==> config.mk <==
export PLATFORM = asap7
export DESIGN_NAME = four_bit_fa
export DESIGN_NICKNAME = d
export VERILOG_FILES = /design/src/rtl/four_bit_fa.sv
export SDC_FILE = /design/constraint.sdc
export NUM_CORES = 1
export LEC_CHECK = 0
export ABC_CLOCK_PERIOD_IN_PS = 320
export BUFFER_PORTS_ARGS = -buffer_cell BUFx2_ASAP7_75t_R
export CAP_MARGIN = 20
export CORE_AREA = 1 1 5.1 5.3
export CORNER = BC
export CTS_BUF_LIST = BUFx4_ASAP7_75t_R
export CTS_CLUSTER_SIZE = 12
export DETAILED_ROUTE_END_ITERATION = 10
export DIE_AREA = 0 0 6.1 6.3
export PLACE_DENSITY = 0.51
export SKIP_LAST_GASP = 1
export SLEW_MARGIN = 10
export SYNTH_ARGS = -nofsm -noshare
export SYNTH_HDL_FRONTEND = slang
export SYNTH_SLANG_ARGS = --single-unit
export TNS_END_PERCENT = 1
==> constraint.sdc <==
# times in ps, capacitances in fF
create_clock -name clk -period 320 [get_ports clk]
set_input_delay 48 -clock clk [delete_from_list [all_inputs] [get_ports clk]]
set_output_delay 48 -clock clk [all_outputs]
set_load 0.5 [all_outputs]
==> src/rtl/four_bit_fa.sv <==
`default_nettype none
// ============================================================================
//  Module      : four_bit_fa
//  Description : 4-bit ripple-carry adder built from four 1-bit full-adder
//                cells. The combinational sum/carry is always live, and an
//                optional registered copy is provided for clocked consumers.
//                Defining FOUR_BIT_FA_FLAGS_EN adds the signed-overflow and
//                zero flags, plus a registered copy of the overflow flag.
//  Revision    : 1.0  initial release
// ============================================================================

// ----------------------------------------------------------------------------
// 1-bit full-adder cell: one link of the ripple chain.
// ----------------------------------------------------------------------------
module four_bit_fa_cell (
    input  logic a,
    input  logic b,
    input  logic c,
    output logic s,
    output logic co
);

    logic w_prop;

    // Propagate term is shared by the sum bit and the carry-out.
    assign w_prop = a ^ b;
    assign s      = w_prop ^ c;
    assign co     = (a & b) | (c & w_prop);

endmodule

// ----------------------------------------------------------------------------
// Top level: ripple chain plus optional output register.
// ----------------------------------------------------------------------------
module four_bit_fa #(
    parameter int WIDTH   = 4,     // only 4 is a legal value
    parameter bit REG_OUT = 1'b1   // 1: build o_q/cout_q register, 0: tie off
) (
    input  logic             clk,
    input  logic             rst,
    input  logic [WIDTH-1:0] a,
    input  logic [WIDTH-1:0] b,
    input  logic             cin,
    output logic [WIDTH-1:0] o,
    output logic             cout,
    output logic [WIDTH-1:0] o_q,
    output logic             cout_q
`ifdef FOUR_BIT_FA_FLAGS_EN
    ,
    output logic             ovf,
    output logic             zero,
    output logic             ovf_q
`endif
);

    // w_carry[i] is the carry into bit i; w_carry[WIDTH] is the carry-out.
    logic [WIDTH:0] w_carry;

    assign w_carry[0] = cin;

    // One full-adder cell per bit; no input sanitising, so X/Z propagate.
    generate
        for (genvar i = 0; i < WIDTH; i++) begin : g_bits
            four_bit_fa_cell u_cell (
                .a  (a[i]),
                .b  (b[i]),
                .c  (w_carry[i]),
                .s  (o[i]),
                .co (w_carry[i+1])
            );
        end
    endgenerate

    assign cout = w_carry[WIDTH];

`ifdef FOUR_BIT_FA_FLAGS_EN
    // Signed overflow: carry into the MSB differs from carry out of it.
    assign ovf  = w_carry[WIDTH] ^ w_carry[WIDTH-1];
    assign zero = (o == '0);
`endif

    generate
        if (REG_OUT) begin : g_reg_out
            logic [WIDTH-1:0] r_o;
            logic             r_cout;
`ifdef FOUR_BIT_FA_FLAGS_EN
            logic             r_ovf;
`endif

            // Capture the combinational result every edge; reset clears it at once.
            always_ff @(posedge clk or posedge rst) begin
                if (rst) begin
                    r_o    <= '0;
                    r_cout <= 1'b0;
`ifdef FOUR_BIT_FA_FLAGS_EN
                    r_ovf  <= 1'b0;
`endif
                end else begin
                    r_o    <= o;
                    r_cout <= cout;
`ifdef FOUR_BIT_FA_FLAGS_EN
                    r_ovf  <= ovf;
`endif
                end
            end

            assign o_q    = r_o;
            assign cout_q = r_cout;
`ifdef FOUR_BIT_FA_FLAGS_EN
            assign ovf_q  = r_ovf;
`endif
        end else begin : g_no_reg_out
            // Register not built: outputs held at zero.
            assign o_q    = '0;
            assign cout_q = 1'b0;
`ifdef FOUR_BIT_FA_FLAGS_EN
            assign ovf_q  = 1'b0;
`endif
        end
    endgenerate

endmodule
`default_nettype wire

==> results of run 1 <==
-- layout make-up --
| type | count | area, sq um |
|---|---|---|
| fill | 104 | 9.71 |
| sequential | 5 | 1.90 |
| timing repair buffer | 20 | 1.46 |
| inverter | 14 | 1.02 |
| tap | 30 | 0.875 |
| multi-input combinational | 4 | 0.816 |
| clock buffer | 4 | 0.408 |
| tie | 5 | 0.219 |
-- layout by cell type (no fill, tap or decap), drive strengths merged --
master | synthesis | final
BUF | 4 | 24
TIEHI | 1 | 5
INV | 14 | 14
FA | 4 | 4
DFFASRHQN | 5 | 5
-- kinds of logic after synthesis --
kind of cell / after synthesis
other: 1
flip-flops: 5
adder cells (fa/ha/maj): 4
buffers and inverters: 18
-- routing by layer --
layer  share of wire, %  vias up  track usage, %
M1                    -       99               -
M2                   13      117            2.59
M3                   48       23            4.31
M4                   15       15           0.917
M5                   22        0            4.13
M6                    0        0               0
M7                    0        -               0
-- cell usage after synthesis (all sizes together) --
library cell,number,area [sq um]
DFFASRHQN,5,1.90
FA,4,0.816
TIEHI,1,0.0437
BUF,4,0.292
INV,14,1.02
-- state kept, by name (all words and copies together), names as in the netlist --
name	count
cout_q	1
o_q	4
-- power breakdown --
part	internal, W	total [W]	switching [W]
Combinational	0.0000146	0.0000272	0.0000127
Clock	0.0000295	0.0000388	0.00000934
Sequential	0.0000255	0.0000285	0.00000297
Total	0.0000695	0.0000945	0.0000250
-- stage by stage --
step / area, sq um / power (W) / setup WS, ps / util [%] / hold slack, ps
floorplan: 4.24 / 0.0000462 / 72.9 / - / 34.4
CTS: 6.69 / 0.0000954 / 50.2 / 40.8 / 13.6
finish: 6.69 / 0.0000945 / 52.0 / 40.8 / 13.6
global placement: 6.28 / 0.0000564 / 50.6 / 38.3 / 49.2
global route: 6.69 / 0.0000971 / 46.0 / 40.8 / 14.1
detailed placement: 6.28 / 0.0000566 / 50.6 / 38.3 / 48.9
-- how the worst max path moves through the flow --
stage | startpoint | to | slack (ps) | depth (start not counted)
after floorplan | b[0] | o[3] | 73 | 9
after global placement | b[0] | o[3] | 51 | 10
after detailed placement | b[0] | o[3] | 51 | 10
after CTS | b[0] | o[3] | 50 | 10
after global routing | b[0] | o[3] | 46 | 10
final | b[0] | o[3] | 52 | 10
==> impl_summary.log, run 1 <==
INFO  metric drt_iter0_markers = 5
INFO  metric floorplan.core_area = 16.4 sq um
INFO  metric placementRows = 15
INFO  metric cp_top_family = adder cells
INFO  metric synth_warnings = 1
INFO  metric route.m4.wl = 9 um
INFO  metric via_count = 254
INFO  metric critPathSlowestCell = FAx1_ASAP7_75t_R
INFO  metric cp_max_fo = 2
INFO  metric synthesis.area = 4.07 sq um
INFO  metric stdcell_count = 82
INFO  metric slowest_delay = 44 ps
INFO  metric synth_comb_area_leader = buffers and inverters
INFO  metric grt.overflow.total = 0
INFO  metric area_growth = 64.5%
INFO  metric dp_hpwl = 62 um
INFO  metric floorplan.die_area = 38.4 sq um
INFO  metric diodes = 0
INFO  metric cts_resized = 0
INFO  metric timing.final.setup_violations = 0
INFO  metric first_pass_grt_wire_length = ~110 um
INFO  metric avgRoutedWirePerCell = between 0.7 and 0.8 um
INFO  metric htreeDepth = 1
INFO  metric grt_setup_unrepaired = no
INFO  metric grtUsageTotal = 2.39%
INFO  metric sort_of_element_at_the_end_of_the_critical_path = primary output
INFO  metric fmax = ~3700 MHz
INFO  metric avgSynthCellArea = 0.145 sq um
INFO  metric synth_seq_cells = 5
INFO  metric avgViaCountPerCell = about 3.1
INFO  metric drv_slew = 0
INFO  metric numClockSinks = 5
INFO  metric design.portCount = 21
INFO  metric clockRootBuffer = BUFx4_ASAP7_75t_R
INFO  metric leakagePower = 3.04 nW
INFO  metric worst_ep_required = between 200 and 300 ps
INFO  metric tightest_slew = 47.2 ps
INFO  metric synth-compound-area-share = 0%
INFO  metric chipWidth = 6.10 um
INFO  metric tritoncts.num_buffers = 3
INFO  metric synth_cell_types = 5
INFO  metric m3WireLength = a little under 30 um
INFO  metric clock_buffer_depth = 2
INFO  metric finalSetupTns = 0 ps
INFO  metric die_h = 6.30 um
INFO  metric p_per_area = 14,100 nW/um^2
INFO  metric yosys.area_share.xor_xnor = 0%
INFO  metric route.layer.m2.wl = 8 um
INFO  metric worst_hold_path_type = in -> async
INFO  metric synth.yosys.seq_area_share = 46.6%
INFO  metric gp_congestion = 0.457
INFO  metric relSlewSlack = 85.2%
INFO  metric final_layout_size_suffix_gt1_share = 73.1%
INFO  metric grt_start_max_net_pins = 6
INFO  metric drc_errors = 0
INFO  metric tritoncts = built
INFO  metric critPathKind = in -> out
INFO  metric run_status = complete, no violations
INFO  metric netlist_instances = 28
INFO  metric layout_min_cycle_time = 268 ps
INFO  metric launching_element_type_of_the_critical_path = input pin
INFO  metric ant_nets = 0
INFO  metric final_hold_violation_count = 0
INFO  metric routed_wirelength = 60 um
INFO  metric numPlacedInstances = 78
INFO  metric cts.repair_timing.setup_buffer_count = 0
INFO  metric critical_path_buf_inv_count = 6
INFO  metric hold_buffers = 0
INFO  metric synth_fa_ha_area_share = 20.1%
INFO  metric port_buffers = 20
INFO  metric final.period_utilization = a little over four fifths
INFO  metric max_cap_viols = 0
INFO  metric starting_density_of_the_core = 24.8%
INFO  metric cts.reportedPaths.clkPinSlew = 8 ps
INFO  metric peakVddDrop = between 2 and 2.5 mV
INFO  metric cp_data_arrival_time = 220 ps
INFO  metric drt_pre_antenna_iters = 2
INFO  metric cell_breakdown_of_the_critical_path = BUFx2 -> FAx1 -> INVx3 -> FAx1 -> INVx3 -> FAx1 -> INVx3 -> FAx1 -> INVx3 -> BUFx2
INFO  metric synth_simple_gate_area_share = 0%
INFO  metric first_global_vias = 304
INFO  metric finalNetCount = 68
Note: power is estimated with default switching activity, not from simulation.
==> inputs of run 2 (changes only) <==
- ABC_AREA: unset -> 1
- ABC_CLOCK_PERIOD_IN_PS: 320 -> 280
- clock period: 320 -> 280 ps (I/O delays scaled with it)
==> impl_summary.log, run 2 (synthesis results as in run 1) <==
INFO  metric final_layout_size_suffix_gt1_share = 73.1% (unchanged)
INFO  metric via_count = 254 (unchanged)
INFO  metric tightest_slew = 47.0 ps (was 47.2 ps)
INFO  metric critPathKind = in -> out (unchanged)
INFO  metric stdcell_count = 82 (unchanged)
INFO  metric drv_slew = 0 (unchanged)
INFO  metric tritoncts = built (unchanged)
INFO  metric final_hold_violation_count = 0 (unchanged)
INFO  metric mostFrequentLayoutCells = BUFx2_ASAP7_75t_R, INVx3_ASAP7_75t_R, DFFASRHQNx1_ASAP7_75t_R, TIEHIx1_ASAP7_75t_R (unchanged)
INFO  metric floorplan.die_area = 38.4 sq um (unchanged)
INFO  metric worst_hold_path_type = in -> async (unchanged)
INFO  metric cts_resized = 0 (unchanged)
INFO  metric numPlacedInstances = 78 (unchanged)
INFO  metric avgRoutedWirePerCell = 0.707 um (was 0.732 um)
INFO  metric cp_data_arrival_time = 213 ps (was 220 ps)
INFO  metric avgViaCountPerCell = 3.10 (unchanged)
INFO  metric power_report.internal_total = 0.0000795 W (was 0.0000695 W)
INFO  metric grt_setup_unrepaired = no (unchanged)
INFO  metric chipWidth = 6.10 um (unchanged)
INFO  metric first_global_vias = 311 (was 304)
INFO  metric run_status = complete, no violations (unchanged)
INFO  metric floorplan.core_area = 16.4 sq um (unchanged)
INFO  metric finalSetupTns = 0 ps (unchanged)
INFO  metric largest_reg_flops = 4 (unchanged)
INFO  metric final.period_utilization = approximately 91%
INFO  metric power.switching = 0.0000282 W (was 0.0000250 W)
INFO  metric starting_density_of_the_core = 24.8% (unchanged)
INFO  metric p_per_area = 16,100 nW/um^2 (was 14,100 nW/um^2)
INFO  metric dp_hpwl = 58.6 um (was 62 um)
INFO  metric first_pass_grt_wire_length = 104 um (was 105 um)
INFO  metric die_h = 6.30 um (unchanged)
INFO  metric routed_wirelength = 58 um (was 60 um)
INFO  metric max_cap_viols = 0 (unchanged)
INFO  metric finalNetCount = 68 (unchanged)
INFO  metric relSlewSlack = 85.3% (was 85.2%)
INFO  metric sort_of_element_at_the_end_of_the_critical_path = primary output (unchanged)
INFO  metric switching_share = 26.2% (was 26.4%)
INFO  metric gp_congestion = 0.457 (about the same)
INFO  metric grt.overflow.total = 0 (unchanged)
INFO  metric mostFrequentLayoutCell = BUFx2_ASAP7_75t_R (unchanged)
INFO  metric launching_element_type_of_the_critical_path = input pin (unchanged)
INFO  metric fmax = 3920 MHz
INFO  metric comb_power_share = 28.8% (about the same)
INFO  metric clock_buffer_depth = 2 (unchanged)
INFO  metric cp_max_fo = 2 (unchanged)
INFO  metric htreeDepth = 1 (unchanged)
INFO  metric design.portCount = 21 (unchanged)
INFO  metric drt_pre_antenna_iters = 3 (was 2)
INFO  metric grtUsageTotal = 2.33% (was 2.39%)
INFO  metric cts.repair_timing.setup_buffer_count = 0 (unchanged)
INFO  metric layout.filler_cells = 98 (was 104)
INFO  metric worst_ep_required = 238 ps (was 272 ps)
INFO  metric diodes = 0 (unchanged)
INFO  metric drc_errors = 0 (unchanged)
INFO  metric numClockSinks = 5 (unchanged)
INFO  metric leakagePower = 3.04 nW (unchanged)
INFO  metric share_clk_of_total_power = 41.0% (was 41.1%)
INFO  metric layout_min_cycle_time = 255 ps
INFO  metric cts.reportedPaths.clkPinSlew = 8 ps (about the same)
INFO  metric power_frac_seq = 30.2% (was 30.1%)
INFO  metric hold_buffers = 0 (unchanged)
INFO  metric placementRows = 15 (unchanged)
INFO  metric port_buffers = 20 (unchanged)
INFO  metric area_growth = 64.5% (unchanged)
INFO  metric drt_iter0_markers = 3 (was 5)
INFO  metric ant_nets = 0 (unchanged)
INFO  metric timing.final.setup_violations = 0 (unchanged)
INFO  metric tritoncts.num_buffers = 3 (unchanged)
INFO  metric grt_start_max_net_pins = 6 (unchanged)
INFO  metric peakVddDrop = 2.97 mV (was 2.19 mV)
INFO  metric clockRootBuffer = BUFx4_ASAP7_75t_R (unchanged)
[run 2: cell counts in the layout (fill, tap and decap cells not counted)]
No cell type changed its count.
[run 2: power groups by stage]
stage | Sequential (W) | Combinational (W) | Clock (W)
2_1_floorplan | 0.0000329 | 0.0000200 | 0
3_3_place_gp | 0.0000329 | 0.0000316 | 0
3_5_place_dp | 0.0000329 | 0.0000316 | 0
4_1_cts | 0.0000326 | 0.0000317 | 0.0000446
5_1_grt | 0.0000327 | 0.0000330 | 0.0000461
6_report | 0.0000325 | 0.0000311 | 0.0000441
[run 2: final timing paths]
check                      startpoint      to  depth (start not counted)
worst max-delay path             b[0]    o[3]                         10
worst min-delay path              rst  o_q[2]                          2
max in group asynchronous         rst  o_q[3]                          2
min in group clk                  cin  o_q[0]                          3
[run 2: layer usage]
metal  routed length [um]  vias to the layer above  global-route usage (%)
M1                      -                      100                       -
M2                     10                      115                    2.91
M3                     26                       24                    3.99
M4                      9                       15                    1.15
M5                     12                        0                    3.70
M6                      0                        0                       0
M7                      0                        -                       0
[run 2: metrics by stage]
step	utilization (%)	power, W	setup WS [ps]	area, sq um	hold WS, ps
3_5_place_dp	38.3	0.0000646	23.3	6.28	43.3
2_1_floorplan	-	0.0000528	44.9	4.24	28.4
6_report	40.8	0.000108	24.7	6.69	7.67
4_1_cts	40.8	0.000109	23.2	6.69	7.92
5_1_grt	40.8	0.000112	16.2	6.69	7.54
3_3_place_gp	38.3	0.0000645	24.1	6.28	43.3
[run 2: worst max-delay path, cell delays in order]
cell,delay (ps)
BUFx2_ASAP7_75t_R,13
FAx1_ASAP7_75t_R,23
INVx3_ASAP7_75t_R,8
FAx1_ASAP7_75t_R,22
INVx3_ASAP7_75t_R,8
FAx1_ASAP7_75t_R,22
INVx3_ASAP7_75t_R,8
FAx1_ASAP7_75t_R,44
INVx3_ASAP7_75t_R,10
BUFx2_ASAP7_75t_R,14
[run 2: layout make-up]
type	instances	area [sq um]	share of cell area (%)
flip-flops and latches	5	1.90	28.3
clock buffers	4	0.408	6.10
repair buffers	20	1.46	21.8
well taps	30	0.875	13.1
tie cells	5	0.219	3.27
multi-input cells	4	0.816	12.2
inverters	14	1.02	15.3
